==> config.mk <==
export PLATFORM = ihp-sg13g2
export DESIGN_NAME = mac_drv
export DESIGN_NICKNAME = d
export VERILOG_FILES = /design/src/rtl/mac_pkg.sv /design/src/rtl/mac_drv_fsm.sv /design/src/rtl/mac_drv.sv
export SDC_FILE = /design/constraint.sdc
export NUM_CORES = 1
export LEC_CHECK = 0
export BUFFER_PORTS_ARGS = -buffer_cell sg13g2_buf_2
export CORE_ASPECT_RATIO = 1.5
export CORE_MARGIN = 20
export CORE_UTILIZATION = 52
export CTS_CLUSTER_DIAMETER = 50
export DETAILED_ROUTE_END_ITERATION = 7
export GPL_TIMING_DRIVEN = 1
export PLACE_DENSITY = 0.81
export SYNTH_ARGS = -nofsm -noshare
export SYNTH_HDL_FRONTEND = slang
export SYNTH_SLANG_ARGS = --single-unit
==> constraint.sdc <==
create_clock -name clk -period 1.1 [get_ports clk]
set_input_delay 0.055 -clock clk [delete_from_list [all_inputs] [get_ports clk]]
set_output_delay 0.055 -clock clk [all_outputs]
set_load 0.01 [all_outputs]
==> src/rtl/mac_pkg.sv <==
// mac_pkg: shared FSM states, beat-mode encodings and default result timeout for mac_drv
package mac_pkg;
  typedef enum logic [1:0] {IDLE, WGT, DAT, RES} state_t;
  localparam logic MODE_WGT = 1'b1;
  localparam logic MODE_DAT = 1'b0;
  localparam int TO_CYC_DEF = 64;
endpackage

==> src/rtl/mac_drv_fsm.sv <==
// mac_drv_fsm: frame sequencer with beat/result counter; RES timeout built only with MAC_DRV_TIMEOUT_EN
module mac_drv_fsm import mac_pkg::*; #(
  parameter int N = 2,
  parameter int TO_CYC = TO_CYC_DEF,
  localparam int NN = N * N,
  localparam int CW = $clog2(NN + 1)
) (
  input  logic          clk,
  input  logic          rst,
  input  logic          i_start,
  input  logic          i_wgt_en,
  input  logic          i_result_v,
  output state_t        o_state,
  output logic [CW-1:0] o_cnt,
  output logic          o_busy,
  output logic          o_done,
  output logic          o_err,
  output logic          o_res_we
);
  state_t r_state, w_state;
  logic [CW-1:0] r_cnt, w_cnt;
  logic r_done, w_done;
  logic w_fin, w_to;
  assign w_fin = r_state == RES && i_result_v && r_cnt == CW'(N - 1);
`ifdef MAC_DRV_TIMEOUT_EN
  localparam int TW = $clog2(TO_CYC + 1);
  logic [TW-1:0] r_to;
  logic r_err;
  assign w_to = r_state == RES && !w_fin && r_to == TW'(TO_CYC - 1);
  // cycles spent in RES; err stays set until the next accepted start
  always_ff @(posedge clk or posedge rst)
    if (rst) begin
      r_to  <= '0;
      r_err <= 1'b0;
    end else begin
      r_to  <= r_state == RES ? r_to + 1'b1 : '0;
      r_err <= (r_state == IDLE && i_start) ? 1'b0 : r_err | w_to;
    end
  assign o_err = r_err;
`else
  assign w_to  = 1'b0;
  assign o_err = 1'b0;
`endif
  // next state, counter and completion pulse; every exit leaves the counter at 0
  always_comb begin
    w_state = r_state;
    w_cnt   = r_cnt;
    w_done  = 1'b0;
    case (r_state)
      IDLE: w_state = i_start ? (i_wgt_en ? WGT : DAT) : IDLE;
      WGT: begin
        w_cnt   = r_cnt == CW'(NN - 1) ? '0 : r_cnt + 1'b1;
        w_state = r_cnt == CW'(NN - 1) ? DAT : WGT;
      end
      DAT: begin
        w_cnt   = r_cnt == CW'(N - 1) ? '0 : r_cnt + 1'b1;
        w_state = r_cnt == CW'(N - 1) ? RES : DAT;
      end
      RES: begin
        w_cnt   = (w_fin || w_to) ? '0 : r_cnt + CW'(i_result_v);
        w_state = (w_fin || w_to) ? IDLE : RES;
        w_done  = w_fin;
      end
      default: w_state = IDLE;
    endcase
  end
  // state, counter and registered done pulse
  always_ff @(posedge clk or posedge rst)
    if (rst) begin
      r_state <= IDLE;
      r_cnt   <= '0;
      r_done  <= 1'b0;
    end else begin
      r_state <= w_state;
      r_cnt   <= w_cnt;
      r_done  <= w_done;
    end
  assign o_state  = r_state;
  assign o_cnt    = r_cnt;
  assign o_busy   = r_state != IDLE;
  assign o_done   = r_done;
  assign o_res_we = r_state == RES && i_result_v;
endmodule

==> src/rtl/mac_drv.sv <==
// mac_drv: stages weights/data, streams them to a MAC array and captures results; MAC_DRV_TIMEOUT_EN adds a RES timeout
module mac_drv import mac_pkg::*; #(
  parameter int W = 8,
  parameter int N = 2,
  parameter int TO_CYC = TO_CYC_DEF,
  localparam int NN = N * N,
  localparam int AW = $clog2(NN + N),
  localparam int RW = $clog2(N),
  localparam int CW = $clog2(NN + 1)
) (
  input  logic          clk,
  input  logic          rst,
  input  logic          cfg_wr_i,
  input  logic [AW-1:0] cfg_addr_i,
  input  logic [W-1:0]  cfg_data_i,
  input  logic          start_i,
  input  logic          wgt_en_i,
  output logic          busy_o,
  output logic          done_o,
  output logic          err_o,
  output logic          data_v_o,
  output logic          data_mode_o,
  output logic          data_rst_addr_o,
  output logic [W-1:0]  data_o,
  input  logic          result_v_i,
  input  logic [W-1:0]  result_i,
  input  logic [RW-1:0] rd_addr_i,
  output logic [W-1:0]  rd_data_o
);
  logic [W-1:0] r_wgt [NN];
  logic [W-1:0] r_dat [N];
  logic [W-1:0] r_res [N];
  state_t w_state;
  logic [CW-1:0] w_cnt;
  logic w_busy, w_res_we, w_beat;
  logic [W-1:0] w_wgt, w_dat;
  mac_drv_fsm #(.N(N), .TO_CYC(TO_CYC)) u_fsm (
    .clk        (clk),
    .rst        (rst),
    .i_start    (start_i),
    .i_wgt_en   (wgt_en_i),
    .i_result_v (result_v_i),
    .o_state    (w_state),
    .o_cnt      (w_cnt),
    .o_busy     (w_busy),
    .o_done     (done_o),
    .o_err      (err_o),
    .o_res_we   (w_res_we)
  );
  assign busy_o = w_busy;
  // staging registers survive reset so a new run can reuse the previous setup
  always_ff @(posedge clk) begin
    for (int k = 0; k < NN; k++)
      if (cfg_wr_i && !w_busy && cfg_addr_i == AW'(k)) r_wgt[k] <= cfg_data_i;
    for (int k = 0; k < N; k++)
      if (cfg_wr_i && !w_busy && cfg_addr_i == AW'(NN + k)) r_dat[k] <= cfg_data_i;
  end
  // result capture indexed by the running result count
  always_ff @(posedge clk or posedge rst)
    if (rst) for (int k = 0; k < N; k++) r_res[k] <= '0;
    else for (int k = 0; k < N; k++) if (w_res_we && w_cnt == CW'(k)) r_res[k] <= result_i;
  // staged word for the current beat
  always_comb begin
    w_wgt = '0;
    w_dat = '0;
    for (int k = 0; k < NN; k++) if (w_cnt == CW'(k)) w_wgt = r_wgt[k];
    for (int k = 0; k < N; k++) if (w_cnt == CW'(k)) w_dat = r_dat[k];
  end
  // readback mux, zero for unmapped addresses
  always_comb begin
    rd_data_o = '0;
    for (int k = 0; k < N; k++) if (rd_addr_i == RW'(k)) rd_data_o = r_res[k];
  end
  assign w_beat          = w_state == WGT || w_state == DAT;
  assign data_v_o        = w_beat;
  assign data_mode_o     = w_state == WGT ? MODE_WGT : MODE_DAT;
  assign data_rst_addr_o = w_beat && w_cnt == '0;
  assign data_o          = w_state == WGT ? w_wgt : w_state == DAT ? w_dat : '0;
endmodule

; ---- Word level (Yosys, flattened, before mapping)
; Memories as Yosys holds them, arrays and structs flattened.
; Cells that the tools add are included.
[totals]
output_inout_bits = 22
ramBits = 48
mem_count = 2
regBits = 22
word_cells = 87
inputBits = 26
[memory_table]
columns = memory, depth, word_bits, rd, rd_clocked_by_memory_dff, write_ports, line_no
row1 = r_wgt, 4, 8, 4, 0, 1, mac_drv.sv:30  ; logic [W-1:0] r_wgt [NN];
row2 = r_dat, 2, 8, 2, 0, 1, mac_drv.sv:31  ; logic [W-1:0] r_dat [N];
[op_classes]
add_sub_neg = 2
reduce_logical = 22
n_eq_ne = 11
n_mux = 45
[ops]
columns = cell, n
row1 = 2-to-1 mux 8 bit, 13
row2 = OR reduction 8 bit, 4
row3 = 2-to-1 mux 1 bit, 20
row4 = 2-to-1 mux 2 bit, 7
row5 = "== test 3 x 2 -> 1 bit, second input constant", 4
row6 = logical AND 1 bit, 11
row7 = 2-to-1 mux 3 bit, 3
row8 = case mux 3 bit (3 select lines), 1
row9 = case mux 2 bit (4 select lines), 1
row10 = "== test 3 x 1 -> 1 bit, second input constant", 2
row11 = "== test 3 bit, second input constant", 2
row12 = zero test 3 bit, 2
row13 = "== test 2 bit, second input constant", 2
row14 = adder 3 x 1 -> 3 bit, 1
row15 = "adder 3 x 1 -> 3 bit, second input constant", 1
row16 = nonzero test 3 bit, 1
row17 = "== test 2 x 1 -> 1 bit, second input constant", 1
row18 = zero test 2 bit, 1
row19 = nonzero test 2 bit, 1
row20 = zero test 1 bit, 1
row21 = logical OR 1 bit, 1

; ---- Logic depth before layout (Yosys ltp)
; Gate-level depths: netlist of run 1.
[logic_depth]
ltp_word = 10
mapped_depth = 5

; ---- Cells and area by module
; From an unflattened synthesis of run 1, not the netlist that was laid out.
[unflattened]
cells_unflattened = 272
hier_area_um2 = 6250.6
[modules_own_cells]
columns = module, n_inst, area_per_inst_um2, seq_area_each_um2, cells_per_inst
row1 = mac_drv, 1, 5526.7, 3135.3, 225
row2 = mac_drv_fsm, 1, 723.9, 293.9, 47

; ---- Worst setup path after synthesis of run 1
; No wires, ideal clock.
[synth_path]
kind = register to register
startpoint = register u_fsm.r_state[0], in the netlist u_fsm.o_state[0]
endpoint = memory r_dat[0][0]
slack_ns = -0.011
setup_ns = 0.122
arrival_ns = 0.989
synth_period_minus_slack_ns = 1.111
stages_incl_launch_ff = 6
required_ns = 0.978
path_cell_list = dfrbpq_1 -> buf_8 -> nor2_2 -> inv_4 -> nor4_2 -> mux2_1
[synth_between]
elab_chain_len = 8
[synth_lines]
columns = item, line_no
row1 = start: declaration, mac_drv_fsm.sv:20  ; state_t r_state, w_state;
row2 = start signal: assignment, mac_drv_fsm.sv:74  ; r_state <= w_state;
row3 = nonzero test 2 bit *, mac_drv_fsm.sv:80  ; assign o_busy = r_state != IDLE;
row4 = named net busy_o, mac_drv.sv:18  ; output logic busy_o,
row5 = zero test 1 bit *, mac_drv.sv:56  ; if (cfg_wr_i && !w_busy && cfg_addr_i == AW'(NN + k)) r_dat[k] <= cfg_data_i;
row6 = logical AND 1 bit *, mac_drv.sv:56
row7 = logical AND 1 bit, mac_drv.sv:56
row8 = 2-to-1 mux 1 bit, mac_drv.sv:56
row9 = 2-to-1 mux 1 bit (implied by the code), mac_drv.sv:56
row10 = OR reduction 8 bit (no source line), -
row11 = 2-to-1 mux 1 bit (no source line), -
row12 = end: declaration, mac_drv.sv:31
; Mark *: on every way through the listed nets, which the timed path passes. The rest lies on a longest branch.

; ---- Worst setup path after layout of run 1
[layout_path]
startpoint = register u_fsm.r_state[0], in the netlist u_fsm.o_state[0]
endpoint = output data_o[6]
[layout_between]
elab_chain_len = 3
[layout_lines]
columns = item, line_no
row1 = == test 2 bit, mac_drv.sv:78  ; assign data_o = w_state == WGT ? w_wgt : w_state == DAT ? w_dat : '0;
row2 = 2-to-1 mux 8 bit, mac_drv.sv:78
row3 = 2-to-1 mux 8 bit *, mac_drv.sv:78
row4 = end: declaration, mac_drv.sv:24  ; output logic [W-1:0] data_o,
; Every way passes the cells marked *; elsewhere a longest branch is shown, timed or not.

==> results of run 1 <==
-- where the power goes --
| group | total (mW) | switching, mW | internal [mW] |
|---|---|---|---|
| Clock | 1.83 | 0.705 | 1.12 |
| Sequential | 5.30 | 0.420 | 4.88 |
| Combinational | 3.27 | 1.24 | 2.03 |
-- how the worst max path moves through the flow --
stage / startpoint / end / slack, ns / cells after the start
2_1_floorplan: u_fsm.o_state[0] / r_dat[0][0] / -0.01 / 5
3_3_place_gp: u_fsm.o_state[0] / r_res[5] / 0.01 / 5
3_5_place_dp: u_fsm.o_state[0] / r_res[3] / -0.007 / 5
4_1_cts: u_fsm.o_cnt[1] / data_o[6] / -0.09 / 6
5_1_grt: u_fsm.o_cnt[1] / data_o[2] / -0.15 / 6
6_report: u_fsm.o_state[0] / data_o[6] / -0.08 / 6
-- state kept, by name (all words and copies together) (netlist names) --
signal	flops
u_fsm.o_done	1
r_wgt	32
u_fsm.o_state	2
u_fsm.o_cnt	3
r_dat	16
r_res	16
-- area by class of cell --
type / count / area, um2 / share of cell area
clock buffers: 17 / 392 / 0.0473
clock inverters: 10 / 54.4 / 0.00657
inverters: 8 / 50.8 / 0.00613
multi-input cells: 171 / 2530 / 0.305
flip-flops and latches: 70 / 3440 / 0.415
tie cells: 49 / 356 / 0.0429
repair buffers: 122 / 1470 / 0.178
-- cells in the mapped netlist, types with 2 or more instances --
library cell | count | area [um2]
nor4_2 | 3 | 65.3
nand4_1 | 6 | 65.3
mux2_1 | 97 | 1760
buf_1 | 15 | 109
nor2b_1 | 6 | 54.4
o21ai_1 | 4 | 36.3
nor2_1 | 3 | 21.8
nand2b_1 | 4 | 36.3
nand3_1 | 33 | 299
buf_2 | 2 | 18.1
a221oi_1 | 2 | 29.0
dfrbpq_1 | 70 | 3430
nand2_1 | 4 | 29.0
inv_1 | 7 | 38.1
-- cell usage in the layout (no fill, tap or decap), types with 4 or more instances in the layout --
cell | netlist | final
buf_1 | 15 | 27
buf_2 | 2 | 59
buf_8 | 1 | 33
dfrbpq_1 | 70 | 65
dfrbpq_2 | 0 | 5
dlygate4sd3_1 | 0 | 18
inv_1 | 7 | 16
mux2_1 | 97 | 97
nand2_1 | 4 | 4
nand2b_1 | 4 | 4
nand3_1 | 33 | 33
nand4_1 | 6 | 6
o21ai_1 | 4 | 4
tiehi | 1 | 48
-- worst max-delay path, cell delays in order (launching register included) --
cell and delay (ns):
dfrbpq_2 0.21, nor2b_2 0.16, buf_8 0.11, buf_2 0.09
nand3_1 0.08, nand3_1 0.06, buf_2 0.09
-- through the flow --
stage,hold WS [ns],setup TNS [ns],std cells
finish,0.0214,-0.474,447
global route,0.00915,-1.71,447
CTS,0.00756,-0.584,438
detailed placement,0.256,-0.00725,378
global placement,0.256,0,378
floorplan,0.177,-0.183,316
-- logic make-up (layout without fill, tap and decap cells) --
logic type / Yosys count / after routing / share of synthesized area
AOI/OAI and AO/OA: 8 / 8 / 0.0142
xor gates and xnor gates: 1 / 1 / 0.00236
buffers and inverters: 26 / 157 / 0.0325
DFF: 70 / 70 / 0.558
muxes: 97 / 97 / 0.286
other: 2 / 49 / 0.00236
and+or+nand+nor: 65 / 65 / 0.104
-- routing by layer --
layer	vias to the layer above	global-route usage
Metal5	-	0
Metal4	0	0.00242
Metal3	64	0.108
Metal2	1136	0.190
Metal1	1324	-
-- timing repair --
action                     in CTS  in global routing
hold buffers                   18                  0
setup buffers                  15                  9
setup endpoints to repair      15                 50
hold endpoints to repair       65                  0
pin swaps                      19                  9
gates resized for setup        26                 25
==> impl_metrics.tcl, run 1 <==
set metrics [dict create \
    status "complete, but fails checks" \
    violations "fanout limit, setup timing" \
    yosys_warnings 1 \
    htreeDepth 4 \
    p_total_mw 10.4 \
    fill_cells 459 \
    syn_area_um2 6150 \
    required_ns 1.04 \
    antenna_found_initial 0 \
    hold_depth 4 \
    row_count 34 \
    placed_area_um2 7050 \
    slew_viol_final 0 \
    slew_headroom 0.912 \
    netlist_instances 269 \
    drtIter0Drc 100 \
    wl_per_cell_um 26.7 \
    layout.nets 465 \
    power.leakage_nw 264 \
    drv_fanout 1 \
    setup.worst_path.class "flip-flop to output port" \
    cp_max_fo 4 \
    drc_errors 0 \
    dp_hpwl_um 8280 \
    fin_ws_ns -0.0768 \
    dr_wl_metal4_um 390 \
    gp_congestion 0.510 \
    overflow 0 \
    grt_pass1_wl_um 17700 \
    clk_pin_slew_worst_paths_ns 0.03 \
    drt_pass1_iterations 4 \
    clkLatencyLatePin_ns 0.33 \
    ys_ff_latch 70 \
    wl_metal3_um 4800 \
    cts_tree "done" \
    worst_setup_path_start_kind "flip-flop" \
    r2r_start "u_fsm.o_state[1]" \
    postRouteAntennaNets 0 \
    finalHoldViolCount 0 \
    setup_viol 9 \
    port_buffers 46 \
    die_h_um 173 \
    clock_sinks 70 \
    num_vias 2524 \
    syn_area_per_cell_um2 22.8 \
    final_area_um2 8290 \
    wl_metal2_um 6730 \
    hold_class "input port to flip-flop" \
    rsz0062_at_grt "true" \
    antennaDiodeCount 0 \
    core_um2 11400 \
    ys_seq_area_frac 0.558 \
    post-route-util 0.730 \
    min-delay-start "result_v_i" \
    clockBufferDepth 2 \
    fmax_ghz 0.850 \
    grtUsageTotal 0.0731 \
    vdd_drop_max_v 0.00909 \
    crit_path_end_kind "output port" \
    clock_skew_ns 0.00293 \
    min_period_over_period 1.07 \
    die_w_um 129 \
    synth_flop_cell "dfrbpq_1" \
    yosysUniqueCellTypes 27 \
    ioPinCount 48 \
    cts_made_buffers 17 \
    min_period_ns 1.18 \
    grt_max_degree 17 \
    syn2layout_area_growth_pct 34.9 \
    hold_end "u_fsm.o_cnt[2]" \
    grt_pass1_vias 2594 \
    root_buffer "buf_4" \
    rr_endpoint "r_wgt[0][7]" \
    r2r_cells 5 \
    routed_wl_um 11900 \
    arrival_ns 1.12 \
    drive_gt1_frac 0.248 \
    die_area_um2 22300 \
    nWellTaps 0 \
    dp_slack_ns -0.00725 \
    start_util 0.541 \
    power.density_nw_per_um2 1250 \
    routed_via_density 5.65 \
    cap_viol_max_count 0 \
    rrSetupSlack_ns 0 \
    tightest_slew_ns 0.222 \
    top_layer_used "Metal4" \
]
Power figures use the tool's default switching activity.
==> inputs of run 2 (changes only) <==
CORE_UTILIZATION = 61   (was 52)
PLACE_DENSITY = 0.87   (was 0.81)
clock period = 1.5 ns   (was 1.1 ns; I/O delays follow)
==> impl_metrics.tcl, run 2 (synthesis results as in run 1) <==
set metrics [dict create \
    top_regs "r_wgt (32), r_dat (16), r_res (16)" \
    slowest_stage "mux2_1" \
    holdWs_ns 0.00548 \
    cap_viol_max_count 0 \
    final_cell_mix "97 x mux2_1, 70 x dfrbpq_1, 52 x buf_2, 48 x tiehi, 33 x nand3_1" \
    setup_viol 0 \
    postRouteAntennaNets 0 \
    crit_path_end_kind "output port" \
    clock_sinks 70 \
    gp_congestion 0.501 \
    core_um2 9560 \
    slew_headroom 0.873 \
    finalHoldViolCount 0 \
    die_w_um 122 \
    place_inst 373 \
    root_buffer "buf_4" \
    min_period_over_period 0.924 \
    grtUsageTotal 0.0848 \
    regArea_um2 3430 \
    die_h_um 163 \
    min-delay-start "wgt_en_i" \
    hold_depth 4 \
    power.density_nw_per_um2 913 \
    dp_hpwl_um 8380 \
    tightest_slew_ns 0.319 \
    slowest_delay_ns 0.21 \
    ioPinCount 48 \
    grt_pass1_wl_um 17900 \
    violations "fanout limit" \
    wl_per_cell_um 27.7 \
    antenna_found_initial 0 \
    power.leakage_nw 175 \
    min_period_ns 1.39 \
    port_buffers 46 \
    drive_gt1_frac 0.187 \
    grt_max_degree 17 \
    dp_slack_ns 0.285 \
    final_common_cell "mux2_1" \
    drv_fanout 1 \
    grt_pass1_vias 2577 \
    final_cell_count_no_fill 418 \
    num_vias 2450 \
    htreeDepth 4 \
    fmax_ghz 0.721 \
    drc_errors 0 \
    fill_cells 350 \
    cts_made_buffers 17 \
    worst_setup_path_start_kind "flip-flop" \
    overflow 0 \
    start_util 0.643 \
    cts_tree "done" \
    r2r_cells 5 \
    drtIter0Drc 120 \
    crit_buf_inv 3 \
    hold_end "u_fsm.o_state[1]" \
    routed_wl_um 11600 \
    routed_via_density 5.86 \
    drt_pass1_iterations 4 \
    top_register "r_wgt" \
    crit_chain "buf_2 > buf_1 > mux2_1 > nand3_1 > nand3_1 > buf_2" \
    arrival_ns 1.31 \
    fin_ws_ns 0.113 \
    critPathTopFamily "buffers and inverters" \
    slew_viol_final 0 \
    setup.worst_path.class "flip-flop to output port" \
    clkLatencyLatePin_ns 0.33 \
    row_count 31 \
    clockBufferDepth 2 \
    p_total_mw 7.05 \
    layout.nets 436 \
    largest_reg_flops 32 \
    die_area_um2 19900 \
    multi_input_area_um2 2520 \
    required_ns 1.42 \
    rsz0062_at_grt "false" \
    rrSetupSlack_ns 0.27 \
    tns_ns 0 \
    antennaDiodeCount 0 \
    cp_max_fo 8 \
    clk_pin_slew_worst_paths_ns 0.03 \
    vdd_drop_max_v 0.0117 \
    r2r_start "u_fsm.o_state[1]" \
    rr_endpoint "r_res[10]" \
    hold_class "input port to flip-flop" \
    clock_skew_ns 0.00291 \
    syn2layout_area_growth_pct 25.6 \
    nWellTaps 0 \
    status "complete, but fails checks" \
]
## run 2: final cells by class
cell class / count / area share
clock buffer: 17 / 0.0508
tie: 49 / 0.0461
sequential: 70 / 0.444
timing repair buffer: 93 / 0.120
multi-input combinational: 171 / 0.326
clock inverter: 10 / 0.00705
inverter: 8 / 0.00635
## run 2: worst reg2reg max path, stage delays in order (launching register included)
cell and delay (ns):
dfrbpq_1 0.21, buf_1 0.20, nand2_1 0.13, nor4_2 0.13, buf_1 0.24, mux2_1 0.21
## run 2: power by group
part | internal [mW] | switching [mW] | total (mW)
registers | 3.57 | 0.279 | 3.85
clock network | 0.823 | 0.520 | 1.34
logic | 1.02 | 0.836 | 1.86
total | 5.41 | 1.63 | 7.05
## run 2: metrics by stage
| stage | instance area [um2] | util |
|---|---|---|
| after floorplan | 6490 | - |
| after global placement | 6970 | 0.729 |
| after detailed placement | 6970 | 0.729 |
| after CTS | 7700 | 0.805 |
| after global routing | 7720 | 0.807 |
| final | 7720 | 0.807 |
## run 2: worst max-delay path by stage
| stage | startpoint | cells past startpoint | to | slack [ns] |
|---|---|---|---|---|
| after floorplan | u_fsm.o_state[0] | 5 | r_dat[0][0] | 0.39 |
| after global placement | u_fsm.o_state[1] | 6 | data_o[2] | 0.33 |
| after detailed placement | u_fsm.o_state[1] | 6 | data_o[2] | 0.28 |
| after CTS | u_fsm.o_state[0] | 6 | data_o[7] | 0.02 |
| after global routing | u_fsm.o_cnt[2] | 5 | data_o[0] | 0.005 |
| final | u_fsm.o_cnt[1] | 6 | data_o[2] | 0.11 |
## run 2: per-layer routing
layer | wire length, um | GRT usage
Metal3 | 4610 | 0.122
Metal4 | 619 | 0
Metal5 | 0 | 0
Metal2 | 6350 | 0.229
## run 2: repair_timing
item	4_1_cts	5_1_grt
resized for setup	2	5
hold endpoints to repair	65	0
hold buffers	17	0
setup buffers	0	1
setup endpoints to repair	8	9
